==> src/rtl/pipe_add_sub_pkg.sv <==
// Shared definitions for the pipelined add/sub datapath.
// Default geometry and operation-select encoding.
package pipe_add_sub_pkg;

    localparam int DefDataWidth = 64;
    localparam int DefStages    = 4;

    typedef enum logic {
        OpAdd = 1'b0,
        OpSub = 1'b1
    } opSel_e;

endpackage

==> src/rtl/pipe_add_sub_if.sv <==
// Operand/result handshake bundle for pipe_add_sub.
// slave is the datapath view, master the producer/consumer view.
interface pipe_add_sub_if #(
    parameter int DATA_WIDTH = pipe_add_sub_pkg::DefDataWidth
);

    logic                  IN_VALID;
    logic                  IN_READY;
    logic [DATA_WIDTH-1:0] A;
    logic [DATA_WIDTH-1:0] B;
    logic                  SnA;
    logic                  OUT_VALID;
    logic                  OUT_READY;
    logic [DATA_WIDTH-1:0] Y;
    logic                  CO;
    logic                  OVF;
    logic                  ZERO;

    modport slave (
        input  IN_VALID, A, B, SnA, OUT_READY,
        output IN_READY, OUT_VALID, Y, CO, OVF, ZERO
    );

    modport master (
        output IN_VALID, A, B, SnA, OUT_READY,
        input  IN_READY, OUT_VALID, Y, CO, OVF, ZERO
    );

endinterface

==> src/rtl/pipe_add_sub_slice.sv <==
// rc_add_slice: combinational SW-bit ripple-carry adder slice
// with carry-out and slice-is-zero flag.
module rc_add_slice #(
    parameter int SW = 16
) (
    input  logic [SW-1:0] aSlice,
    input  logic [SW-1:0] bSlice,
    input  logic          carryIn,
    output logic [SW-1:0] sumSlice,
    output logic          carryOut,
    output logic          sliceZero
);

    logic [SW:0] c;

    always_comb begin
        c        = '0;
        sumSlice = '0;
        c[0]     = carryIn;
        for (int i = 0; i < SW; i++) begin
            sumSlice[i] = aSlice[i] ^ bSlice[i] ^ c[i];
            c[i+1]      = (aSlice[i] & bSlice[i])
                        | (c[i] & (aSlice[i] ^ bSlice[i]));
        end
    end

    assign carryOut  = c[SW];
    assign sliceZero = (sumSlice == '0);

endmodule

==> src/rtl/pipe_add_sub.sv <==
// pipe_add_sub: pipelined ripple-carry add/sub, one SW-bit slice
// per stage, valid/ready flow control, CO/OVF/ZERO flags.
module pipe_add_sub
    import pipe_add_sub_pkg::*;
#(
    parameter int DATA_WIDTH = DefDataWidth,
    parameter int STAGES     = DefStages
) (
    input  logic          CLK,
    input  logic          RST,
    pipe_add_sub_if.slave bus
);

    localparam int SW = DATA_WIDTH / STAGES;

    opSel_e op;

    assign op           = opSel_e'(bus.SnA);
    assign bus.IN_READY = gStage[0].rdy;

    for (genvar k = 0; k < STAGES; k++) begin : gStage
        localparam int InW  = DATA_WIDTH - k * SW;
        localparam int ResW = (k + 1) * SW;

        logic            validQ;
        logic            carryQ;
        logic            zeroQ;
        logic [ResW-1:0] resQ;
        logic [ResW-1:0] nextRes;
        logic            rdy;
        logic            upValid;
        logic            upCarry;
        logic            upZero;
        logic [InW-1:0]  upA;
        logic [InW-1:0]  upB;
        logic [SW-1:0]   sum;
        logic            sumCarry;
        logic            sumZero;

        // Operands shift down as slices are consumed; slice k is always at bit 0.
        if (k == 0) begin : gSrc
            assign upValid = bus.IN_VALID;
            assign upA     = bus.A;
            assign upB     = (op == OpSub) ? ~bus.B : bus.B;
            assign upCarry = (op == OpSub);
            assign upZero  = 1'b1;
            assign nextRes = sum;
        end else begin : gSrc
            assign upValid = gStage[k-1].validQ;
            assign upA     = gStage[k-1].gOps.aQ;
            assign upB     = gStage[k-1].gOps.bQ;
            assign upCarry = gStage[k-1].carryQ;
            assign upZero  = gStage[k-1].zeroQ;
            assign nextRes = {sum, gStage[k-1].resQ};
        end

        rc_add_slice #(
            .SW(SW)
        ) uSlice (
            .aSlice   (upA[SW-1:0]),
            .bSlice   (upB[SW-1:0]),
            .carryIn  (upCarry),
            .sumSlice (sum),
            .carryOut (sumCarry),
            .sliceZero(sumZero)
        );

        if (k == STAGES - 1) begin : gRdy
            assign rdy = !validQ | bus.OUT_READY;
        end else begin : gRdy
            assign rdy = !validQ | gStage[k+1].rdy;
        end

        always_ff @(posedge CLK or posedge RST) begin
            if (RST) begin
                validQ <= 1'b0;
                carryQ <= 1'b0;
                zeroQ  <= 1'b0;
                resQ   <= '0;
            end else if (rdy) begin
                validQ <= upValid;
                if (upValid) begin
                    carryQ <= sumCarry;
                    zeroQ  <= upZero & sumZero;
                    resQ   <= nextRes;
                end
            end
        end

        if (k < STAGES - 1) begin : gOps
            localparam int RemW = InW - SW;

            logic [RemW-1:0] aQ;
            logic [RemW-1:0] bQ;

            always_ff @(posedge CLK or posedge RST) begin
                if (RST) begin
                    aQ <= '0;
                    bQ <= '0;
                end else if (rdy && upValid) begin
                    aQ <= upA[InW-1:SW];
                    bQ <= upB[InW-1:SW];
                end
            end
        end else begin : gOut
            logic ovfQ;
            logic ovfNext;

            // Top slice holds the A and conditioned-B sign bits.
            assign ovfNext = (upA[SW-1] == upB[SW-1])
                           & (sum[SW-1] != upA[SW-1]);

            always_ff @(posedge CLK or posedge RST) begin
                if (RST) begin
                    ovfQ <= 1'b0;
                end else if (rdy && upValid) begin
                    ovfQ <= ovfNext;
                end
            end

            assign bus.OUT_VALID = validQ;
            assign bus.Y         = resQ;
            assign bus.CO        = carryQ;
            assign bus.OVF       = ovfQ;
            assign bus.ZERO      = zeroQ;
        end
    end

endmodule

==> src/flat_wrapper.sv <==
// flat-port wrapper written by rule: the top's interface ports become plain ports
module pipe_add_sub_flat import pipe_add_sub_pkg::*;
#(
    parameter int DATA_WIDTH = DefDataWidth,
    parameter int STAGES     = DefStages
)
  (CLK, RST, bus_IN_VALID, bus_A, bus_B, bus_SnA, bus_OUT_READY, bus_IN_READY, bus_OUT_VALID, bus_Y, bus_CO, bus_OVF, bus_ZERO);
  pipe_add_sub_if #(.DATA_WIDTH(DATA_WIDTH)) bus_i ();
  input  logic CLK;
  input  logic RST;
  input wire logic [$bits(bus_i.IN_VALID)-1:0] bus_IN_VALID;
  input wire logic [$bits(bus_i.A)-1:0] bus_A;
  input wire logic [$bits(bus_i.B)-1:0] bus_B;
  input wire logic [$bits(bus_i.SnA)-1:0] bus_SnA;
  input wire logic [$bits(bus_i.OUT_READY)-1:0] bus_OUT_READY;
  output wire logic [$bits(bus_i.IN_READY)-1:0] bus_IN_READY;
  output wire logic [$bits(bus_i.OUT_VALID)-1:0] bus_OUT_VALID;
  output wire logic [$bits(bus_i.Y)-1:0] bus_Y;
  output wire logic [$bits(bus_i.CO)-1:0] bus_CO;
  output wire logic [$bits(bus_i.OVF)-1:0] bus_OVF;
  output wire logic [$bits(bus_i.ZERO)-1:0] bus_ZERO;
  assign bus_i.IN_VALID = bus_IN_VALID;
  assign bus_i.A = bus_A;
  assign bus_i.B = bus_B;
  assign bus_i.SnA = bus_SnA;
  assign bus_i.OUT_READY = bus_OUT_READY;
  assign bus_IN_READY = bus_i.IN_READY;
  assign bus_OUT_VALID = bus_i.OUT_VALID;
  assign bus_Y = bus_i.Y;
  assign bus_CO = bus_i.CO;
  assign bus_OVF = bus_i.OVF;
  assign bus_ZERO = bus_i.ZERO;
  pipe_add_sub #(.DATA_WIDTH(DATA_WIDTH), .STAGES(STAGES)) u_core (.CLK(CLK), .RST(RST), .bus(bus_i));
endmodule
==> config.mk <==
export PLATFORM = asap7
export DESIGN_NAME = pipe_add_sub_flat
export DESIGN_NICKNAME = d
export VERILOG_FILES = /design/src/rtl/pipe_add_sub_pkg.sv /design/src/rtl/pipe_add_sub_if.sv /design/src/rtl/pipe_add_sub_slice.sv /design/src/rtl/pipe_add_sub.sv /design/src/flat_wrapper.sv
export SDC_FILE = /design/constraint.sdc
export NUM_CORES = 1
export LEC_CHECK = 0
export BUFFER_PORTS_ARGS = -buffer_cell BUFx2_ASAP7_75t_R
export CORE_MARGIN = 1
export CORE_UTILIZATION = 44
export CORNER = BC
export CTS_CLUSTER_DIAMETER = 20
export CTS_CLUSTER_SIZE = 10
export DETAILED_ROUTE_END_ITERATION = 12
export GPL_ROUTABILITY_DRIVEN = 0
export RECOVER_POWER = 50
export REMOVE_ABC_BUFFERS = 1
export SLEW_MARGIN = 20
export SYNTH_ARGS = -nofsm -noshare
export SYNTH_HDL_FRONTEND = slang
export SYNTH_HIERARCHICAL = 1
export SYNTH_MINIMUM_KEEP_SIZE = 0
export SYNTH_SLANG_ARGS = --single-unit
==> constraint.sdc <==
# times in ps, capacitances in fF
create_clock -name CLK -period 1660 [get_ports CLK]
set_clock_uncertainty 15 [all_clocks]
set_input_delay 83 -clock CLK [delete_from_list [all_inputs] [get_ports CLK]]
set_output_delay 83 -clock CLK [all_outputs]
set_load 0.5 [all_outputs]
==> results.cfg, run 1 <==
[outcome]
status = finished, violations left
violations = max-capacitance violations, max-slew violations

[clock_network]
clock_sinks = 365
clkSlewWorstSetupHoldPaths_ps = 9
numCtsBuffers = 42
cts-hold-fix-buffers = 0
max-clock-path-buffers = 3
cts_resized = 0
cts_setup_buffers = 0
clk_latency_ps = 73
cts_tree = built
clockRootBuffer = BUFx8
cts_max_level = 2

[pwr]
power_frac_comb_pct = 32.9
powerDensity_nw_per_um2 = 4350
power.total_mw = 1.33
power_frac_seq_pct = 40.5
power.leakage_nw = 150
p_switching_mw = 0.424
switching_share_pct = 31.8
clockPowerShare_pct = 26.6
internal_power_mw = 0.911
power.ir.vdd_worst_mv = 1.14

[critical_path]
criticalPathCategory = in -> reg
critical-path-top-delay-family = adder cells
arrival_ps = 768
cp.required_ps = 1697
max_stage_delay_ps = 47
crit_slowest_cell = XOR2x2
crit_path_frequent_cell = FAx1
crit_path_start_kind = input pin
crit_fanout = 28
critPathBufInv = 16
end_kind = flop

[timing]
maxSlewViolCount = 199
max_freq_mhz = 1370
relSlewSlack_pct = -68.8
rsz0062_at_grt = no
setup_ws_ps = 929
fin_crit_ps = 731
fin_setup_tns_ps = 0
finalSetupViolCount = 0
worst_pin_slew_ps = 540
period_share_pct = 44.0
hold_viol = 0

[layout]
fin_util_pct = 51.6
final_nets = 2461
final_common_cell = INVx1
n_antenna_cell = 0
drive_above_1_share_pct = 26.8
area_delta_synth_final_pct = 15.9
mostFrequentLayoutCells = INVx1 (382), DFFASRHQNx1 (365), TIEHIx1 (365)

[die]
die_y_um = 26.5
core.rowCount = 90
start_util_pct = 44.6
coreArea_um2 = 594
ioPinCount = 202
die-area_um2 = 704
die_width_um = 26.5

[logic_synthesis]
syn_inst = 1758
synth_ff_type = DFFASRHQNx1
yosysUniqueCellTypes = 27
synth_seq_area_share_pct = 52.2
async_reset_ff_share_pct = 100
yosysWarnings = 37
synth_area_per_cell_um2 = 0.151
synth_seq_cells = 365
netlist_area_um2 = 265

[job]
cap_viol_max_count = 2

[detailed_routing]
num_vias = 17096
first_pass_iters = 5
drc_errors = 0
wl_um = 5640
via_per_inst = 6.99
wl_per_cell_um = 2.31
antenna_left = 0
drtIter0Drc = 283

[place]
numPortBuffers = 201
post-place-ws_ps = 861
dpl.hpwl_um = 3640

[global_routing]
track_usage_pct = 9.79
grt_pass1_wl_um = 8850
grt_remaining_overflow = 0
grt_pass1_vias = 16212
grt_max_degree = 115

[hold_path]
hold_path_class = in -> reg
[logic make-up after synthesis]
kind of cell | after synthesis | share of synthesized area, %
flops | 365 | 52.2
simple gates | 184 | 6.37
other cells | 1 | 0.0165
xor+xnor | 64 | 3.88
buf+inv | 508 | 10.1
compound gates | 572 | 22.5
fa+ha+maj | 64 | 4.93
[per-stage QoR]
| stage | hold WS, ps | cell area (um^2) | instances |
|---|---|---|---|
| 2_1_floorplan | 21.2 | 271 | 1997 |
| 3_3_place_gp | 23.4 | 293 | 2395 |
| 3_5_place_dp | 23.4 | 293 | 2398 |
| 4_1_cts | 4.46 | 307 | 2443 |
| 5_1_grt | 4.47 | 307 | 2445 |
| 6_report | 9.79 | 307 | 2445 |
[layout make-up]
type	instances	area, um^2
tap	180	5.25
sequential	365	138
timing repair buffer	223	17.3
tie	365	16.0
inverter	383	16.8
fill	3130	288
clock buffer	43	13.1
multi-input combinational	884	100
clock inverter	2	0.233
[Yosys cell counts (13+ instances only)]
cell	n	area share (%)
INVx1	383	6.3
DFFASRHQNx1	365	52
OA21x2	261	10
AOI21x1	192	8.5
AO21x1	116	3.8
BUFx2	105	2.9
AND3x1	98	3.2
FAx1	64	4.9
OR3x1	50	1.7
XNOR2x2	32	1.9
XOR2x2	32	1.9
AND4x1	13	0.50
[layer usage]
layer  track usage, %  wire [um]  up-vias
M1                  -          -     6057
M2               23.0       2150     9950
M3               20.3       2850      891
M4               2.44        452      196
M5               2.21        188        2
M6                  0          0        0
M7                  0          0        -
[power by group through the flow]
stage          sequential, mW  combinational (mW)  clock [mW]
4_1_cts                 0.540               0.441       0.359
5_1_grt                 0.546               0.466       0.370
2_1_floorplan           0.551               0.357           0
3_5_place_dp            0.546               0.440           0
6_report                0.540               0.439       0.355
3_3_place_gp            0.544               0.436           0
[registers in the layout, indices dropped and copies added (netlist names)]
register and count:
u_core/gStage.gOps.aQ 96, u_core/gStage.gOps.bQ 96, u_core/gStage.resQ 96, u_core/bus.Y 64
u_core/gStage.carryQ 3, u_core/gStage.validQ 3, u_core/gStage.zeroQ 3, u_core/bus.CO 1
u_core/bus.OUT_VALID 1, u_core/bus.OVF 1, u_core/bus.ZERO 1
[path summary, 6_finish.rpt]
kind	startpoint	to	slack (ps)	cells after the start
worst min register to register	u_core/gStage[2].resQ[10]$_DFFE_PP0P_	u_core/bus.Y[10]$_DFFE_PP0P_	19	1
min in group asynchronous	RST	u_core/gStage[0].gOps.bQ[18]$_DFFE_PP0P_	135	2
worst min-delay path	bus_A[17]	u_core/gStage[0].gOps.aQ[1]$_DFFE_PP0P_	10	2
max in group asynchronous	RST	u_core/gStage[2].resQ[9]$_DFFE_PP0P_	1088	4
worst max register to register	u_core/gStage[1].gOps.bQ[0]$_DFFE_PP0P_	u_core/gStage[2].zeroQ$_DFFE_PP0P_	963	38
worst max-delay path	bus_SnA	u_core/gStage[0].zeroQ$_DFFE_PP0P_	929	37
(Power assumes the default switching activity.)
==> run 2, diff against run 1 <==
==> constraint.sdc (replaced) <==
# times in ps, capacitances in fF
create_clock -name CLK -period 709 [get_ports CLK]
set_clock_uncertainty 15 [all_clocks]
set_input_delay 35.45 -clock CLK [delete_from_list [all_inputs] [get_ports CLK]]
set_output_delay 35.45 -clock CLK [all_outputs]
set_load 0.5 [all_outputs]
==> results.cfg, run 2 (same netlist as run 1, synthesis figures left out) <==
[critical_path]
end_kind = flop
arrival_ps = 724
critical-path-top-delay-family = adder cells
crit_path_start_kind = flop
crit_fanout = 2
crit_slowest_cell = DFFASRHQNx1
critPathBufInv = 17
criticalPathCategory = reg -> reg
cp.required_ps = 744
max_stage_delay_ps = 47

[die]
start_util_pct = 44.6
coreArea_um2 = 594
die_width_um = 26.5
core.rowCount = 90
die_y_um = 26.5
die-area_um2 = 704
ioPinCount = 202

[timing]
rsz0062_at_grt = yes
max_freq_mhz = 1450
fin_crit_ps = 689
relSlewSlack_pct = -41.5
holdWs_ps = 3.78
finalSetupViolCount = 0
worst_pin_slew_ps = 453
period_share_pct = 97.1
hold_viol = 0
setup_ws_ps = 20.4
maxSlewViolCount = 188

[layout]
final_nets = 2785
area_delta_synth_final_pct = 24.7
biggestRegsByFlops = u_core/gStage.gOps.aQ (96), u_core/gStage.gOps.bQ (96), u_core/gStage.resQ (96)
drive_above_1_share_pct = 36.1
n_antenna_cell = 0
final_common_cell = BUFx2
mostFrequentLayoutCells = BUFx2 (530), INVx1 (380), DFFASRHQNx1 (365), TIEHIx1 (365), OA21x2 (261)

[detailed_routing]
via_per_inst = 6.70
num_vias = 18566
antenna_left = 0
first_pass_iters = 4
drc_errors = 0
wl_per_cell_um = 2.12
drtIter0Drc = 331
wl_um = 5880

[clock_network]
clkSlewWorstSetupHoldPaths_ps = 9
max-clock-path-buffers = 3
cts_tree = built
clock_sinks = 365
numCtsBuffers = 42
cts_max_level = 2
clockRootBuffer = BUFx8
clk_latency_ps = 71

[pwr]
internal_power_mw = 2.19
clockPowerShare_pct = 26.8
p_switching_mw = 1.01
switching_share_pct = 31.7
power_frac_comb_pct = 33.7
powerDensity_nw_per_um2 = 9700
power.ir.vdd_worst_mv = 2.53
power.leakage_nw = 164
power_frac_seq_pct = 39.5

[place]
post-place-ws_ps = 17.3
dpl.hpwl_um = 3650
numPortBuffers = 201

[global_routing]
track_usage_pct = 10.2
grt_remaining_overflow = 0
grt_pass1_vias = 18002
grt_max_degree = 125
grt_pass1_wl_um = 9330

[job]
cap_viol_max_count = 2

[outcome]
status = finished, violations left
violations = max-capacitance violations, max-slew violations

[hold_path]
hold_path_class = in -> reg
## run 2: cell types whose count changed in the layout (fill, tap and decap cells not counted), sizes merged
| cell | previous run | this run |
|---|---|---|
| INV | 385 | 384 |
| BUF | 266 | 592 |
## run 2: per-layer routing
layer | wire, um | GRT usage, % | part of all wire [%] | vias up
M1 | - | - | - | 6710
M2 | 2250 | 24.0 | 38 | 10718
M3 | 2970 | 21.3 | 51 | 943
M4 | 456 | 1.94 | 7.8 | 195
M5 | 203 | 2.44 | 3.5 | 0
M6 | 0 | 0 | 0 | 0
M7 | 0 | 0 | 0 | -
## run 2: tightest hold or removal path, stage by stage
cell and delay [ps]:
BUFx2 10, BUFx2 12, XNOR2x2 18, AND3x1 18
AOI21x1 6
## run 2: layout make-up
| type | count | area (um^2) |
|---|---|---|
| clock inverters | 1 | 0.0875 |
| well taps | 180 | 5.25 |
| repair buffers | 547 | 40.2 |
| multi-input cells | 884 | 100 |
| inverters | 383 | 16.8 |
| flip-flops and latches | 365 | 138 |
| clock buffers | 45 | 13.7 |
| fillers | 3101 | 264 |
| tie cells | 365 | 16.0 |
## run 2: through the flow
step                      power (mW)  util [%]  setup TNS (ps)  instance area [um^2]  cells
final                           3.21      55.6               0                   330   2770
after global routing            3.31      55.6           -15.7                   330   2770
after CTS                       3.21      55.6               0                   330   2769
after detailed placement        2.31      49.3               0                   293   2398
after global placement          2.30      49.3               0                   293   2398
after floorplan                 2.13         -          -16777                   271   1997
## run 2: final timing paths
path                       cells past startpoint                                     from  slack (ps)                                  endpoint
setup / recovery                              38  u_core/gStage[1].gOps.bQ[0]$_DFFE_PP0P_          20        u_core/gStage[2].zeroQ$_DFFE_PP0P_
hold / removal                                 5                                bus_B[47]           4  u_core/gStage[0].gOps.bQ[31]$_DFFE_PP0P_
setup reg to reg                              38  u_core/gStage[1].gOps.bQ[0]$_DFFE_PP0P_          20        u_core/gStage[2].zeroQ$_DFFE_PP0P_
hold reg to reg                                1    u_core/gStage[2].resQ[14]$_DFFE_PP0P_          19              u_core/bus.Y[14]$_DFFE_PP0P_
max in group asynchronous                      6                                      RST         279              u_core/bus.Y[60]$_DFFE_PP0P_
min in group asynchronous                      5                                      RST          73              u_core/bus.Y[35]$_DFFE_PP0P_
## run 2: power by group through the flow
| stage | clock network, mW | registers, mW | logic, mW |
|---|---|---|---|
| 3_5_place_dp | 0 | 1.28 | 1.03 |
| 6_report | 0.860 | 1.27 | 1.08 |
| 4_1_cts | 0.867 | 1.26 | 1.08 |
| 2_1_floorplan | 0 | 1.29 | 0.836 |
| 5_1_grt | 0.893 | 1.28 | 1.14 |
| 3_3_place_gp | 0 | 1.27 | 1.02 |
## run 2: timing repair
item,CTS,global route
hold buffers,325,0
hold endpoints to repair,175,0
setup buffers,0,0
gates resized for setup,0,2
setup endpoints to repair,0,2
==> run 3, diff against run 2 <==
--- a/config.mk
+++ b/config.mk
@@ -13,11 +13,10 @@
 export CTS_CLUSTER_SIZE = 10
 export DETAILED_ROUTE_END_ITERATION = 12
 export GPL_ROUTABILITY_DRIVEN = 0
+export PLACE_DENSITY_LB_ADDON = 0.1
 export RECOVER_POWER = 50
 export REMOVE_ABC_BUFFERS = 1
 export SLEW_MARGIN = 20
 export SYNTH_ARGS = -nofsm -noshare
 export SYNTH_HDL_FRONTEND = slang
-export SYNTH_HIERARCHICAL = 1
-export SYNTH_MINIMUM_KEEP_SIZE = 0
 export SYNTH_SLANG_ARGS = --single-unit
==> constraint.sdc (replaced) <==
# times in ps, capacitances in fF
create_clock -name CLK -period 785 [get_ports CLK]
set_clock_uncertainty 15 [all_clocks]
set_input_delay 39.25 -clock CLK [delete_from_list [all_inputs] [get_ports CLK]]
set_output_delay 39.25 -clock CLK [all_outputs]
set_load 0.5 [all_outputs]
==> results.cfg, run 3 <==
[global_routing]
grt_max_degree = 129
grt_pass1_vias = 16326
grt_pass1_wl_um = 8450
grt_remaining_overflow = 0
track_usage_pct = 9.65

[timing]
setup_ws_ps = 134
finalSetupViolCount = 0
rsz0062_at_grt = no
max_freq_mhz = 1540
period_share_pct = 82.9
worst_pin_slew_ps = 470
relSlewSlack_pct = -46.9
holdWs_ps = 2.85
hold_viol = 0
fin_setup_tns_ps = 0
fin_crit_ps = 651
maxSlewViolCount = 195

[die]
start_util_pct = 44.5
ioPinCount = 202
die-area_um2 = 677
die_y_um = 26.0
coreArea_um2 = 570
core.rowCount = 88
die_width_um = 26.0

[logic_synthesis]
async_reset_ff_share_pct = 100
synth.area.top_cells = DFFASRHQNx1 (55%), OA21x2 (8.0%), AOI21x1 (7.3%)
synth_ff_type = DFFASRHQNx1
synth_seq_cells = 365
synth_top_area_share_pct = 54.5
synth_top_cell_by_area = DFFASRHQNx1
syn_inst = 1585
synth_area_per_cell_um2 = 0.160
ys_top_cells_by_count = DFFASRHQNx1 (365), INVx1 (236), OA21x2 (199)
yosysWarnings = 1
yosysUniqueCellTypes = 23
synth_seq_area_share_pct = 54.5
netlist_area_um2 = 254
yosysMostFrequentCell = DFFASRHQNx1

[critical_path]
arrival_ps = 691
end_kind = flop
criticalPathCategory = reg -> reg
max_stage_delay_ps = 39
crit_fanout = 2
crit_path_start_kind = flop
crit_slowest_cell = DFFASRHQNx1
cp.required_ps = 825

[pwr]
powerDensity_nw_per_um2 = 8730
power.ir.vdd_worst_mv = 2.27
power.total_mw = 2.79
power.leakage_nw = 162

[place]
dpl.hpwl_um = 3320
dpl.cell_count = 2241
dpl_cell_area_um2 = 284
post-place-ws_ps = 135
numPortBuffers = 201

[layout]
mostFrequentLayoutCells = BUFx2 (502), DFFASRHQNx1 (365), TIEHIx1 (365)
final_nets = 2604
fin_area_um2 = 320
drive_above_1_share_pct = 36.5
n_antenna_cell = 0
fin_cells = 2586
area_delta_synth_final_pct = 25.9
regArea_um2 = 138
fin_util_pct = 56.1
multi_input_area_um2 = 97.7
fillerInstances = 2966
final_common_cell = BUFx2
biggestRegsByFlops = u_core.gStage.gOps.aQ (96), u_core.gStage.gOps.bQ (96), u_core.gStage.resQ (96)

[clock_network]
max-clock-path-buffers = 3
cts_max_level = 2
cts_tree = built
clkSlewWorstSetupHoldPaths_ps = 9
clockRootBuffer = BUFx8
clock_sinks = 365
cts_setup_buffers = 0
clk_latency_ps = 72
numCtsBuffers = 42

[detailed_routing]
antenna_left = 0
drc_errors = 0
num_vias = 16964
m3_length_um = 2650
wl_m4_um = 478
first_pass_iters = 3
wl_per_cell_um = 2.06
drtIter0Drc = 361
via_per_inst = 6.56
wl_m2_um = 2050
wl_um = 5340

[outcome]
status = finished, violations left
violations = max-capacitance violations, max-slew violations

[job]
cap_viol_max_count = 2

[hold_path]
hold_path_class = in -> reg
[run 3: per-layer routing]
| metal | vias up | global-route usage (%) |
|---|---|---|
| M6 | 2 | 0 |
| M2 | 9800 | 22.9 |
| M7 | - | 0 |
| M5 | 4 | 1.93 |
| M4 | 174 | 2.69 |
| M3 | 849 | 19.8 |
| M1 | 6135 | - |
[run 3: timing repair]
item                       in CTS  in global routing
hold endpoints to repair      177                  1
resized for setup               0                  0
hold buffers                  296                  1
setup endpoints to repair       0                  0
[run 3: cell families after synthesis]
kind of cell	Yosys count	synth area share, %
AND/OR/NAND/NOR	361	12.7
adder cells (fa/ha/maj)	63	5.07
flip-flops	365	54.5
other	1	0.0172
XOR/XNOR	64	4.04
AO/OA/AOI/OAI	396	16.6
buffers and inverters	335	7.02
[run 3: cell type report]
| cell class | instances | area share (%) |
|---|---|---|
| tie cells | 365 | 5.00 |
| flip-flops and latches | 365 | 43.3 |
| clock buffers | 45 | 4.29 |
| multi-input cells | 884 | 30.6 |
| well taps | 176 | 1.61 |
| inverters | 236 | 3.23 |
| repair buffers | 514 | 12.0 |
| clock inverters | 1 | 0.0274 |
[run 3: report_power, final]
part	internal, mW	switching (mW)
Clock	0.492	0.284
Sequential	0.998	0.139
Combinational	0.431	0.445
[run 3: path summary, 6_finish.rpt]
| kind | start | endpoint | slack [ps] | cells after the start |
|---|---|---|---|---|
| worst max-delay path | u_core.gStage[0].gOps.aQ[0]$_DFFE_PP0P_ | u_core.gStage[1].zeroQ$_DFFE_PP0P_ | 134 | 35 |
| worst min-delay path | bus_A[16] | u_core.gStage[0].gOps.aQ[0]$_DFFE_PP0P_ | 3 | 5 |
| worst max register to register | u_core.gStage[0].gOps.aQ[0]$_DFFE_PP0P_ | u_core.gStage[1].zeroQ$_DFFE_PP0P_ | 134 | 35 |
| worst min register to register | u_core.gStage[0].validQ$_DFFE_PP0P_ | u_core.gStage[1].validQ$_DFFE_PP0P_ | 21 | 1 |
| max in group asynchronous | RST | u_core.bus.Y[53]$_DFFE_PP0P_ | 375 | 5 |
| min in group asynchronous | RST | u_core.bus.Y[27]$_DFFE_PP0P_ | 87 | 4 |
[run 3: critical path, delay by kind of cell, from the launching register on]
kind	cells	cell delay [ps]
adders and majority gates	16	297
buffers and inverters	16	212
and+or+nand+nor	2	55
DFF	1	39
AOI/OAI and AO/OA	1	13
